<file path="config.mk">
export PLATFORM = ihp-sg13g2
export DESIGN_NAME = am_nco_modulator
export DESIGN_NICKNAME = d
export VERILOG_FILES = /design/src/rtl/am_nco_modulator.sv
export SDC_FILE = /design/constraint.sdc
export NUM_CORES = 1
export LEC_CHECK = 0
export ABC_AREA = 1
export BUFFER_PORTS_ARGS = -buffer_cell sg13g2_buf_2
export CORE_ASPECT_RATIO = 2
export CORE_MARGIN = 25
export CORE_UTILIZATION = 65
export CTS_CLUSTER_DIAMETER = 120
export DETAILED_ROUTE_END_ITERATION = 10
export PLACE_DENSITY = 0.82
export SYNTH_ARGS = -nofsm -noshare
export SYNTH_HDL_FRONTEND = slang
export SYNTH_SLANG_ARGS = --single-unit
</file>
<file path="constraint.sdc">
create_clock -name CLK -period 3.9 [get_ports CLK]
set_input_delay 0.78 -clock CLK [delete_from_list [all_inputs] [get_ports CLK]]
set_output_delay 0.78 -clock CLK [all_outputs]
set_load 0.02 [all_outputs]
</file>
<file path="src/rtl/am_nco_modulator.sv">
// AM modulator with internal NCO carrier: phase accumulator, quarter-wave sine LUT,
// AM / DSB-SC / carrier / mute envelope, 4-stage pipeline to an offset-binary DAC word.
module am_nco_modulator #(
   parameter int IN_W    = 12,
   parameter int CAR_W   = 12,
   parameter int DAC_W   = 14,
   parameter int PHASE_W = 32,
   parameter int LUT_AW  = 8,
   parameter bit INVERT  = 1'b0
) (
   input  logic               CLK,
   input  logic               RST,
   input  logic [IN_W-1:0]    mod_in,
   input  logic               cfg_valid,
   output logic               cfg_ready,
   input  logic [PHASE_W-1:0] cfg_ftw,
   input  logic [7:0]         cfg_depth,
   input  logic [1:0]         cfg_mode,
   output logic [DAC_W-1:0]   dac_out,
   output logic               out_valid,
   output logic               phase_wrap
);

   localparam int E_W  = IN_W + 2;
   localparam int P_W  = E_W + CAR_W;
   localparam int MD_W = IN_W + 9;
   localparam int SH   = IN_W + CAR_W - DAC_W;
   localparam int N    = 2 ** LUT_AW;
   localparam int Q_W  = LUT_AW + 2;

   localparam logic [DAC_W-1:0] INV_MASK = INVERT ? '1 : '0;
   localparam logic [DAC_W-1:0] MID =
      {1'b1, {(DAC_W-1){1'b0}}} ^ INV_MASK;
   localparam logic signed [E_W-1:0] HALF = E_W'(2 ** (IN_W-1));
   localparam logic signed [P_W-1:0] SMAX = P_W'(2 ** (DAC_W-1) - 1);
   localparam logic signed [P_W-1:0] SMIN = -SMAX - P_W'(1);

   typedef enum logic [1:0] {
      M_AM   = 2'd0,
      M_DSB  = 2'd1,
      M_CAR  = 2'd2,
      M_MUTE = 2'd3
   } mode_t;

   // sin over the first quadrant by Taylor series, sampled at bin centres
   function automatic logic signed [CAR_W-1:0] lut_entry(input int a);
      real x, t, s;
      x = 2.0 * 3.14159265358979323846 * ($itor(a) + 0.5) / $itor(4 * N);
      t = x;
      s = x;
      for (int k = 1; k < 12; k++) begin
         t = -t * x * x / $itor((2 * k) * (2 * k + 1));
         s = s + t;
      end
      return CAR_W'($rtoi(s * $itor(2 ** (CAR_W-1) - 1) + 0.5));
   endfunction

   logic signed [CAR_W-1:0] lut [N];

   for (genvar i = 0; i < N; i++) begin : g_lut
      localparam logic signed [CAR_W-1:0] V = lut_entry(i);
      assign lut[i] = V;
   end

   logic [PHASE_W-1:0] phase, ftw_a, ftw_s;
   logic [7:0]         dep_a, dep_s;
   mode_t              mode_a, mode_s;
   logic               pend;
   logic [PHASE_W:0]   sum;
   logic               apply;

   assign sum       = {1'b0, phase} + {1'b0, ftw_a};
   assign apply     = pend && (sum[PHASE_W] || ftw_a == '0);
   assign cfg_ready = ~pend;

   always_ff @(posedge CLK) begin
      if (RST) begin
         phase      <= '0;
         phase_wrap <= 1'b0;
         ftw_a      <= '0;
         dep_a      <= '0;
         mode_a     <= M_AM;
         ftw_s      <= '0;
         dep_s      <= '0;
         mode_s     <= M_AM;
         pend       <= 1'b0;
      end else begin
         phase      <= sum[PHASE_W-1:0];
         phase_wrap <= sum[PHASE_W];
         if (cfg_valid && !pend) begin
            ftw_s  <= cfg_ftw;
            dep_s  <= cfg_depth;
            mode_s <= mode_t'(cfg_mode);
            pend   <= 1'b1;
         end else if (apply) begin
            ftw_a  <= ftw_s;
            dep_a  <= dep_s;
            mode_a <= mode_s;
            pend   <= 1'b0;
         end
      end
   end

   logic [IN_W-1:0]         mod1;
   logic [Q_W-1:0]          q1;
   logic [7:0]              dep1;
   mode_t                   mode1;
   logic signed [CAR_W-1:0] car2;
   logic signed [E_W-1:0]   env2;
   logic signed [P_W-1:0]   prod3;
   logic [3:0]              vld;

   logic [LUT_AW-1:0]       addr;
   logic signed [CAR_W-1:0] lv;
   logic signed [IN_W-1:0]  m;
   logic signed [MD_W-1:0]  md;
   logic signed [E_W-1:0]   env_n;
   logic signed [P_W-1:0]   shp;
   logic [DAC_W-1:0]        s;

   assign addr = q1[LUT_AW] ? ~q1[LUT_AW-1:0] : q1[LUT_AW-1:0];
   assign lv   = lut[addr];
   assign m    = {~mod1[IN_W-1], mod1[IN_W-2:0]};
   assign md   = MD_W'(m) * MD_W'($signed({1'b0, dep1}));

   always_comb begin
      env_n = '0;
      unique case (mode1)
         M_AM:   env_n = HALF + E_W'(md >>> 8);
         M_DSB:  env_n = E_W'(m);
         M_CAR:  env_n = HALF;
         M_MUTE: env_n = '0;
      endcase
   end

   assign shp = prod3 >>> SH;
   assign s   = (shp > SMAX) ? SMAX[DAC_W-1:0] :
                (shp < SMIN) ? SMIN[DAC_W-1:0] : shp[DAC_W-1:0];

   assign out_valid = vld[3];

   always_ff @(posedge CLK) begin
      if (RST) begin
         mod1    <= '0;
         q1      <= '0;
         dep1    <= '0;
         mode1   <= M_AM;
         car2    <= '0;
         env2    <= '0;
         prod3   <= '0;
         dac_out <= MID;
         vld     <= '0;
      end else begin
         mod1    <= mod_in;
         q1      <= phase[PHASE_W-1 -: Q_W];
         dep1    <= dep_a;
         mode1   <= mode_a;
         car2    <= q1[Q_W-1] ? -lv : lv;
         env2    <= env_n;
         prod3   <= P_W'(env2) * P_W'(car2);
         dac_out <= {~s[DAC_W-1], s[DAC_W-2:0]} ^ INV_MASK;
         vld     <= {vld[2:0], 1'b1};
      end
   end

endmodule

</file>
# Yosys cells after proc, flatten, opt, wreduce, memory -nomap -nowiden
# Memory sizes are Yosys's and may differ from the RTL's.
# Index checks and enable logic that the tools add are counted.
classes:
  add_sub_neg: 3
  n_mul: 2
  order_cmp: 3
  n_eq_ne: 3
  muxes: 10
  bitwise_logic: 6
  reduce_logical: 8
ops:
  columns: ["operator", "n"]
  rows:
  - ["one-hot mux 14 bit (4 select lines)", 1]
  - ["2-to-1 mux 12 bit", 3]
  - ["adder 32 x 32 -> 33 bit", 1]
  - ["logical NOT 32 bit", 1]
  - ["2-to-1 mux 14 bit", 2]
  - ["multiplier 14 x 12 -> 26 bit", 1]
  - ["multiplier 12 x 9 -> 21 bit", 1]
  - ["> comparator 16 x 14 -> 1 bit (second input constant)", 1]
  - ["< comparator 16 x 14 -> 1 bit (second input constant)", 1]
  - ["adder 13 x 13 -> 14 bit (first input constant)", 1]
  - ["negator 12 bit", 1]
  - ["greater-or-equal comparator 9 bit (second input constant)", 1]
  - ["NOT 8 -> 9 bit", 1]
  - ["2-to-1 mux 8 bit", 1]
  - ["NOT 8 bit", 1]
  - ["equality test 2 bit (second input constant)", 2]
  - ["NOT 1 bit", 4]
  - ["2-to-1 mux 1 bit", 3]
  - ["equality test 2 x 1 -> 1 bit (second input constant)", 1]
  - ["logical AND 1 bit", 2]
  - ["logical NOT 2 bit", 1]
  - ["AND reduction 2 bit", 1]
  - ["nonzero test 2 bit", 1]
  - ["logical NOT 1 bit", 1]
  - ["logical OR 1 bit", 1]
totals:
  regBits: 220
  mem_bits_ro: 3072
  input_bits: 57
  output_inout_bits: 17
  word_cells: 55
  memories: 1
mem_list:
  columns: ["memory", "words", "width", "read_ports", "rd_clocked_by_memory_dff", "write_ports", "line", "text"]
  rows:
  - ["(name not given)", 256, 12, 1, 0, 0, "122", "assign lv = lut[addr];"]

# Longest topological paths before layout
# Gate-level depths: netlist of run 1.
logic_depth:
  word_depth: 8
  ltp_mapped: 39
  mapped_depth_nobuf: 37

# Worst setup path after synthesis of run 1
# OpenSTA, ideal clock, no wires.
synth_path:
  kind: "flip-flop to flip-flop"
  start: "register car2[10]"
  end: "register prod3[22]"
  setup_ps: 118
  arrival_time_ps: 2576
  t_required_ps: 3782
  setup_slack_ps: 1206
  path_stages_with_launch: 26
  path_buffers: 2
  period_less_slack_ps: 2694
  path_cell_list: "dfrbpq_1 buf_4 buf_4 nand2_1 xnor2_1 inv_1 a21oi_1 xnor2_1 xor2_1 xor2_1 xor2_1 xor2_1 xor2_1 xor2_1 xnor2_1 xor2_1 nand2_2 nand2b_2 nand2_2 nand2_2 nand2_2 o21ai_1 nand2_2 nand3_1 nand2_2 nor2_2"
synth_between:
  elab_chain_len: 1
synth_rtl:
  columns: ["element", "line", "text"]
  rows:
  - ["start: declaration", "108", "logic signed [CAR_W-1:0] car2;"]
  - ["start signal: assignment", "158", "car2 <= q1[Q_W-1] ? -lv : lv;"]
  - ["multiplier 14 x 12 -> 26 bit", "160", "prod3 <= P_W'(env2) * P_W'(car2);"]
  - ["end signal: assignment", "160", null]
  - ["end: declaration", "110", "logic signed [P_W-1:0] prod3;"]
# No other way between the ends.
# A chain may end at the register's enable or synchronous reset.

# Worst setup path after layout of run 1
layout_path:
  start: "register ftw_a[1]"
  end: "register dep_a[0]"
layout_between:
  elab_chain_len: 4
  word_cells_on_any_way: 5
  classes_between: "1 x add/sub; 4 x reduce/logical"
layout_rtl:
  columns: ["element", "line", "text"]
  rows:
  - ["start: declaration", "65", "logic [PHASE_W-1:0] phase, ftw_a, ftw_s;"]
  - ["start signal: assignment", "96", "ftw_a <= ftw_s;"]
  - ["adder 32 x 32 -> 33 bit or logical NOT 32 bit (tied branches)", "72, 73", null]
  - ["logical OR 1 bit *", "73", "assign apply = pend && (sum[PHASE_W] || ftw_a == '0);"]
  - ["logical AND 1 bit *", "73", null]
  - ["AND reduction 2 bit (no source line) *", null, null]
  - ["end signal: assignment", "97", "dep_a <= dep_s;"]
  - ["end: declaration", "66", "logic [7:0] dep_a, dep_s;"]
# Mark *: on every way between the ends. The rest lies on a longest branch, timed or not.

==> results of run 1 <==
[per-layer routing]
| layer | wire, um | share of wire (%) | vias to the layer above | GRT usage [%] |
|---|---|---|---|---|
| Metal1 | - | - | 11300 | - |
| Metal2 | 44610 | 57 | 9351 | 34.46 |
| Metal3 | 21220 | 27 | 1309 | 10.71 |
| Metal4 | 11970 | 15 | 36 | 3.090 |
| Metal5 | 61 | 0.078 | - | 0 |
[through the flow]
stage               util, %  instances  total power [W]  area [um^2]  hold WS, ns
detailed placement    66.83       3658         0.005455        40500       0.2558
CTS                   69.39       3693         0.007385        42050       0.2627
floorplan                 -       3613         0.005280        41190       0.2461
global placement      66.83       3658         0.005388        40500       0.2488
global route          69.44       3696         0.007774        42070       0.2725
finish                69.44       3696         0.007428        42070       0.2590
[state kept, by name (all words and copies together), names as in the netlist]
register / cells
ftw_s: 32
phase_wrap: 1
mod1: 12
mode1: 2
dac_out: 14
ftw_a: 32
mode_s: 2
prod3: 16
pend: 1
dep_s: 8
env2: 13
vld: 4
q1: 10
mode_a: 2
dep_a: 8
car2: 12
phase: 32
dep1: 8
[Yosys cell counts (all sizes together)]
master / count / area, um^2
nor2b: 81 / 745.7
nand2b: 80 / 763.9
a221oi: 7 / 101.6
nand4: 10 / 108.9
dfrbpq: 209 / 10240
and3: 2 / 25.40
a21oi: 327 / 2983
buf: 175 / 2437
nor4: 9 / 97.98
o21ai: 209 / 1896
tiehi: 1 / 7.258
xor2: 153 / 2221
a22oi: 28 / 303.8
inv: 406 / 2226
xnor2: 259 / 3759
nand3b: 22 / 279.4
nand3: 214 / 1941
or2: 6 / 54.43
nor2: 344 / 2529
nand2: 719 / 5476
nor3: 31 / 281.2
and2: 63 / 571.5
a21o: 50 / 635.0
[worst max path at each step]
stage	end	depth (start not counted)	slack [ns]
5_1_grt	dep_a[0]$_SDFFE_PP0P_	37	0.002
6_report	dep_a[0]$_SDFFE_PP0P_	37	0.44
4_1_cts	dep_a[0]$_SDFFE_PP0P_	37	0.34
2_1_floorplan	prod3[22]$_SDFF_PP0_	25	1.21
3_3_place_gp	dep_a[0]$_SDFFE_PP0P_	37	0.50
3_5_place_dp	dep_a[0]$_SDFFE_PP0P_	37	0.39
[layout make-up]
class | count | area (um^2) | share of cell area, %
clock buffer | 34 | 1542 | 3.666
clock inverter | 1 | 5.443 | 0.01294
inverter | 406 | 2226 | 5.291
multi-input combinational | 2614 | 24780 | 58.89
sequential | 209 | 10240 | 24.33
tie | 209 | 1517 | 3.605
timing repair buffer | 223 | 1769 | 4.205
[repair_timing]
| action | 4_1_cts | 5_1_grt |
|---|---|---|
| gates resized for setup | 0 | 3 |
| endpoints found under the setup margin | 0 | 26 |
| endpoints found under the hold margin | 0 | 0 |
| setup buffers | 0 | 3 |
[where the power goes]
part	internal (W)	switching (W)	total, W
clock network	0.00127	0.000653	0.00192
logic	0.000716	0.00138	0.00210
registers	0.00325	0.000156	0.00341
total	0.00523	0.00219	0.00743
[cell families (layout without fill, tap and decap cells)]
kind of cell	count (synthesis)	in the layout	synth area share (%)
simple gates	1581	1581	32.44
xor+xnor	412	412	15.07
compound gates	621	621	14.92
other cells	1	209	0.01829
flops	209	209	25.80
buf+inv	581	664	11.75
[worst reg2reg max path, delay by kind of cell (launching register included)]
family | cells | stage delay, ns
xor gates and xnor gates | 1 | 0.15
DFF | 1 | 0.21
AOI/OAI and AO/OA | 2 | 0.24
and+or+nand+nor | 31 | 2.24
buffers and inverters | 3 | 0.48
==> reports/qor.yml, run 1 <==
run_status: "finished, final reports clean"
grt_start_max_net_pins: 9
rsz0062_at_grt: "no"
clk_pin_slew_ns: 0.03
relSlewSlack_pct: 78.92
min_to: "vld[1]$_SDFF_PP0_"
cts_hold_buf: 0
taps: 0
avgSynthCellArea_um2: 11.65
startpoint_type: "register"
ant_nets: 0
slowest_stage: "dfrbpq_1"
p_per_area_nw_per_um2: 176.6
finalCriticalPeriod_ns: 3.457
worstPathArrival_ns: 3.58
crit_family: "simple AND/OR/NAND/NOR gates"
fillCellCount: 3182
core_um2: 60590
min_path_type: "register to register"
ys_types: 34
critPathLaunch: "ftw_a[1]$_SDFFE_PP0P_"
cts_tree: "built"
r2r_start: "ftw_a[1]$_SDFFE_PP0P_"
dieArea_um2: 89760
finalHoldViolCount: 0
worst_pin_slew_ns: 0.5286
setup_tns_ns: 0
numPortBuffers: 73
drv_fanout: 0
endpoint_kind: "register"
r2r-end: "dep_a[0]$_SDFFE_PP0P_"
die_width_um: 224.7
synthesis.area_um2: 39680
drt-initial-drc-count: 1778
finalSetupViolCount: 0
reg2reg_slack_ns: 0.44
fin_crit_sh_pct: 88.64
layout_commonest_cell: "nand2_1"
p_leak_nw: 1339
dr_total_vias: 21990
nets: 3752
worstHoldStart: "vld[0]$_DFF_P_"
ys_seq_area_share_pct: 25.80
wl_per_cell_um: 21.07
post-place-ws_ns: 0.3865
grt_pass1_wl_um: 123900
yosys_register_bits: 209
antenna_found_initial: 0
fin_skew_ns: 0.01091
dp_hpwl_um: 66080
cts_max_level: 2
r2r.worst_path.cells: 37
fmax_mhz: 289.3
gr-total-overflow: 0
globalplace.congestion: 0.6369
first_global_vias: 19860
vias_per_cell: 5.950
diodes: 0
clk_path_buf_depth: 3
layout_common_cells: "648 x nand2_1, 400 x inv_1, 335 x nor2_1"
critPathMaxStageDelay_ns: 0.21
io_pins: 74
cts_inserted_buffers: 32
drc: 0
cap_viol_max_count: 0
crit_buf_inv: 3
firstDrtPassIters: 5
die_h_um: 399.4
layout-drive-gt1-share_pct: 5.790
drv_slew: 0
cp_max_fo: 8
synthCells: 3405
worstPathRequired_ns: 4.02
cts_sinks: 209
initial_core_util_pct: 65.49
areaGrowthSynthToFinish_pct: 6.021
std_cell_rows: 92
yosysWarnings: 1
grtUsageTotal_pct: 11.29
crit_path_frequent_cell: "nand2_1"
worstSetupPathType: "register to register"
worst_slack_ns: 0.4432
whs_path_depth: 1
routed_wl_um: 77860
cts-root-buf: "buf_16"
clk_latency_ns: 0.26
ir_drop_mv: 14.63
No activity file was read; power rests on OpenSTA's default activity.
==> run 2: changes to the inputs <==
Settings changed: ABC_AREA 1 to not set, CTS_BUF_LIST set to sg13g2_buf_4 sg13g2_buf_8, PLACE_DENSITY 0.82 to 0.81.
==> reports/qor.yml, run 2 <==
fin_skew_ns: 0.01942
synthCells: 3686
synth_area_leader_cell: "dfrbpq_1"
worstSetupPathType: "register to register"
yosysWarnings: 1
p_leak_nw: 1535
grt_start_max_net_pins: 9
ant_nets: 0
min_path_type: "register to register"
run_status: "finished, final reports clean"
clk_path_buf_depth: 3
cts_sinks: 209
synthesis.area_um2: 44410
yosys_register_bits: 209
nets: 3987
worstPathRequired_ns: 4.04
dp_hpwl_um: 74730
fmax_mhz: 274.9
drt-initial-drc-count: 2365
cp_max_fo: 8
core_um2: 67580
layout_commonest_cell: "nand2_1"
diodes: 0
grtUsageTotal_pct: 11.75
ir_drop_mv: 10.49
synth_area_leaders: "dfrbpq_1 23%, xnor2_1 12%, nand2_1 9.3%, o21ai_1 7.5%, a21oi_1 6.3%"
wl_per_cell_um: 22.87
drv_slew: 0
fillCellCount: 3598
clk_pin_slew_ns: 0.04
critPathMaxStageDelay_ns: 0.26
grt_pass1_wl_um: 142600
relSlewSlack_pct: 75.92
synth_flop_cell: "dfrbpq_1"
startpoint_type: "register"
whs_ns: 0.2587
yosys.area.top_type_share_pct: 23.06
cts_inserted_buffers: 33
fin_crit_sh_pct: 93.28
cp_cell_sequence: "xnor2_1 -> nor3_1 -> nor2b_1 -> a221oi_1 -> a21oi_2 -> o21ai_1 -> a21oi_1 -> o21ai_1 -> a21oi_2 -> o21ai_1 -> a21oi_1 -> a21oi_1 -> nand2_1 -> a21o_1 -> o21ai_1 -> a21oi_2 -> a221oi_1 -> nor3_2 -> a221oi_1 -> buf_1 -> buf_1 -> buf_1 -> nand2_1 -> a21oi_1"
layout_common_cells: "569 x nand2_1, 367 x o21ai_1, 367 x xnor2_1"
reg2reg_slack_ns: 0.26
die_width_um: 234.8
antenna_found_initial: 0
layout-drive-gt1-share_pct: 4.273
p_per_area_nw_per_um2: 136.4
drv_fanout: 0
cap_viol_max_count: 0
seq_area_um2: 10240
globalplace.congestion: 0.5524
cts-root-buf: "buf_8"
drc: 0
ys_types: 40
ys_seq_area_share_pct: 23.06
finalCriticalPeriod_ns: 3.638
synth_most_common_cell: "nand2_1"
numPortBuffers: 73
vias_per_cell: 6.488
areaGrowthSynthToFinish_pct: 3.342
firstDrtPassIters: 5
fin_total_pwr_w: 0.006259
post-place-ws_ns: 0.1886
die_h_um: 419.6
yosys-top-cells-count: "570 x nand2_1, 367 x o21ai_1, 367 x xnor2_1"
routed_wl_um: 89920
largestRegisters: "ftw_a: 32 flops, ftw_s: 32 flops, phase: 32 flops"
gr-total-overflow: 0
first_global_vias: 22630
avgSynthCellArea_um2: 12.05
finalSetupViolCount: 0
multi_input_comb_area_um2: 29790
clk_latency_ns: 0.29
slowest_stage: "o21ai_1"
worstPathArrival_ns: 3.78
dr_total_vias: 25510
taps: 0
setup_tns_ns: 0
worst_pin_slew_ns: 0.6038
io_pins: 74
worst_slack_ns: 0.2619
dieArea_um2: 98540
endpoint_kind: "register"
initial_core_util_pct: 65.71
cts_max_level: 2
std_cell_rows: 97
final_util_pct: 67.90
finalHoldViolCount: 0
cts_tree: "built"
## run 2: cell count changes after synthesis, moves of 62 or more
cell      change
or2_1        +77
xnor2_1     +108
nand2_1      -78
nand2b_1     +62
inv_1       -311
o21ai_1     +158
a22oi_1      +71
nand3_1     -142
buf_1       +196
## run 2: report_power, final
group          internal, W  switching [W]
clock             0.000651       0.000557
sequential         0.00315       0.000127
combinational     0.000698        0.00107
total              0.00450        0.00176
## run 2: worst paths after layout
| path | from | end | cells past startpoint |
|---|---|---|---|
| worst max-delay path | ftw_a[6]$_SDFFE_PP0P_ | dep_a[6]$_SDFFE_PP0P_ | 24 |
| worst min-delay path | dep_a[5]$_SDFFE_PP0P_ | dep1[5]$_SDFF_PP0_ | 1 |
| worst max register to register | ftw_a[6]$_SDFFE_PP0P_ | dep_a[6]$_SDFFE_PP0P_ | 24 |
| worst min register to register | dep_a[5]$_SDFFE_PP0P_ | dep1[5]$_SDFF_PP0_ | 1 |
## run 2: cells by family after synthesis
kind of cell              after synthesis  synth area share (%)
other                                   1               0.01634
DFF                                   209                 23.06
and+or+nand+nor                      1563                 29.07
xor gates and xnor gates              491                 16.05
muxes                                  28                 1.369
buffers and inverters                 478                 9.872
AOI/OAI and AO/OA                     916                 20.56
## run 2: per-stage QoR
step           std cells  instance area, um^2
3_3_place_gp        3870                44820
4_1_cts             3907                45660
3_5_place_dp        3870                44820
5_1_grt             3932                45890
6_report            3932                45890
2_1_floorplan       3894                45920
## run 2: worst max-delay path, delay by kind of cell (launching register included)
kind / cells / cell delay, ns
DFF: 1 / 0.24
xor gates and xnor gates: 1 / 0.15
buffers and inverters: 3 / 0.48
and+or+nand+nor: 5 / 0.46
AOI/OAI and AO/OA: 15 / 2.16
## run 2: cell type report
cell class	instances	share of cell area (%)
Timing Repair Buffer	390	6.591
Clock inverter	3	0.07907
Sequential cell	209	22.31
Inverter	89	1.060
Multi-Input combinational cell	2998	64.91
Clock buffer	34	1.748
Tie cell	209	3.305
## run 2: per-layer routing
metal	vias to the layer above	track usage (%)	wire, um
Metal5	-	0	79
Metal4	25	3.219	14490
Metal3	1757	12.19	26780
Metal2	11060	34.16	48560
Metal1	12670	-	-
## run 2: repair_timing
action / CTS / global route
setup endpoints to repair: 0 / 29
setup buffers: 0 / 25
gates resized for setup: 0 / 11
hold buffers: 0 / 0
==> run 3: changes to the inputs <==
==> constraint.sdc (replaced) <==
create_clock -name CLK -period 3.9 [get_ports CLK]
set_input_delay 0.39 -clock CLK [delete_from_list [all_inputs] [get_ports CLK]]
set_output_delay 0.39 -clock CLK [all_outputs]
set_load 0.02 [all_outputs]
==> reports/qor.yml, run 3 (same netlist as run 2, synthesis figures left out) <==
run_status: "finished, final reports clean"
io_pins: 74
ant_nets: 0
fillCellCount: 3590
dp_hpwl_um: 73950
final_util_pct: 67.91
antenna_found_initial: 0
p_leak_nw: 1534
worstPathRequired_ns: 4.06
std_cell_rows: 97
min_path_type: "register to register"
nets: 3992
critPathMaxStageDelay_ns: 0.27
fin_cells: 3937
relSlewSlack_pct: 77.32
p_sw_share_pct: 28.06
die_h_um: 419.6
worstPathArrival_ns: 3.79
cts-root-buf: "buf_8"
core_um2: 67580
ir_drop_mv: 2.529
vias_per_cell: 6.462
layout_commonest_cell: "nand2_1"
die_width_um: 234.8
finalHoldViolCount: 0
cp_cell_sequence: "buf_1 -> buf_1 -> nand2_1 -> xor2_1 -> xnor2_1 -> xor2_1 -> xnor2_1 -> xnor2_1 -> buf_1 -> buf_1 -> nor2b_1 -> o21ai_1 -> a221oi_1 -> xor2_1 -> nor2_1 -> a21o_1 -> o21ai_1 -> nand2_1 -> a21o_1 -> o21ai_1 -> a21oi_2 -> o21ai_1 -> xnor2_1 -> nor2_1"
fin_total_pwr_w: 0.006241
endpoint_kind: "register"
startpoint_type: "register"
cts_max_level: 2
worst_pin_slew_ns: 0.5688
clk_pin_slew_ns: 0.04
areaGrowthSynthToFinish_pct: 3.355
globalplace.congestion: 0.5504
wl_per_cell_um: 22.59
fmax_mhz: 275.0
grtUsageTotal_pct: 11.63
cts_inserted_buffers: 32
drv_slew: 0
pwr-share-seq_pct: 52.5
cts_tree: "built"
numPortBuffers: 73
drc: 0
layout-drive-gt1-share_pct: 4.191
grt_pass1_wl_um: 141800
finalCriticalPeriod_ns: 3.637
fin_skew_ns: 0.009973
firstDrtPassIters: 5
p_int_w: 0.004488
cap_viol_max_count: 0
largestRegisters: "ftw_a: 32 flops, ftw_s: 32 flops, phase: 32 flops"
clk_path_buf_depth: 3
p_switching_w: 0.001751
fin_crit_sh_pct: 93.25
grt_start_max_net_pins: 9
p_per_area_nw_per_um2: 136.0
drv_fanout: 0
worstSetupPathType: "register to register"
dieArea_um2: 98540
first_global_vias: 22620
initial_core_util_pct: 65.71
cp_max_fo: 8
slowest_stage: "dfrbpq_1"
diodes: 0
layout_common_cells: "569 x nand2_1, 367 x o21ai_1, 367 x xnor2_1"
finalSetupViolCount: 0
routed_wl_um: 88950
cts_sinks: 209
clk_latency_ns: 0.29
dp_cells: 3869
gr-total-overflow: 0
whs_ns: 0.2571
dr_total_vias: 25440
drt-initial-drc-count: 2478
combPwrFrac_pct: 28.7
pwr-share-clk_pct: 18.8
taps: 0
-- run 3: final timing paths --
| check | startpoint | end | slack [ns] | cells past startpoint |
|---|---|---|---|---|
| setup / recovery | env2[10]$_SDFF_PP0_ | prod3[24]$_SDFF_PP0_ | 0.26 | 24 |
| hold reg to reg | prod3[25]$_SDFF_PP0_ | dac_out[13]$_SDFF_PP1_ | 0.26 | 1 |
| hold / removal | prod3[25]$_SDFF_PP0_ | dac_out[13]$_SDFF_PP1_ | 0.26 | 1 |
| setup reg to reg | env2[10]$_SDFF_PP0_ | prod3[24]$_SDFF_PP0_ | 0.26 | 24 |
-- run 3: layer usage --
layer,GRT usage (%),share of wire (%),routed length (um),vias to the layer above
Metal1,-,-,-,12670
Metal2,34.21,54,48470,10990
Metal5,0,0.11,96,-
Metal4,3.154,16,14130,33
Metal3,11.78,30,26250,1748
-- run 3: timing repair --
item                                    in CTS  in global routing
resized for setup                            0                 13
hold buffers                                 0                  0
setup buffers                                0                 32
endpoints found under the setup margin       0                 31
-- run 3: cell type report --
| cell class | instances | area [um^2] | area share (%) |
|---|---|---|---|
| Tie cell | 209 | 1517 | 3.305 |
| Clock buffer | 33 | 778.4 | 1.696 |
| Clock inverter | 3 | 23.59 | 0.05139 |
| Multi-Input combinational cell | 2998 | 29790 | 64.92 |
| Inverter | 89 | 486.3 | 1.059 |
| Timing Repair Buffer | 396 | 3059 | 6.665 |
| Sequential cell | 209 | 10240 | 22.31 |
-- run 3: worst max-delay path, delay by kind of cell (launching register included) --
family | cells | cell delay [ns]
compound gates | 8 | 0.94
simple gates | 5 | 0.48
xor+xnor | 7 | 1.16
buf+inv | 4 | 0.65
flops | 1 | 0.27
-- run 3: through the flow --
step | worst slack, ns | setup TNS, ns | cell area, um^2
final | 0.2633 | 0 | 45900
after global routing | -0.02509 | -0.06130 | 45900
after CTS | 0.1656 | 0 | 45620
after detailed placement | 0.1908 | 0 | 44820
after global placement | 0.2955 | 0 | 44820
after floorplan | 0.8379 | 0 | 45920
-- run 3: power groups by stage --
stage	Combinational, W	Sequential [W]	Clock, W
2_1_floorplan	0.00155	0.00322	0
3_3_place_gp	0.00167	0.00330	0
3_5_place_dp	0.00172	0.00331	0
4_1_cts	0.00173	0.00328	0.00119
5_1_grt	0.00196	0.00330	0.00127
6_report	0.00179	0.00328	0.00117
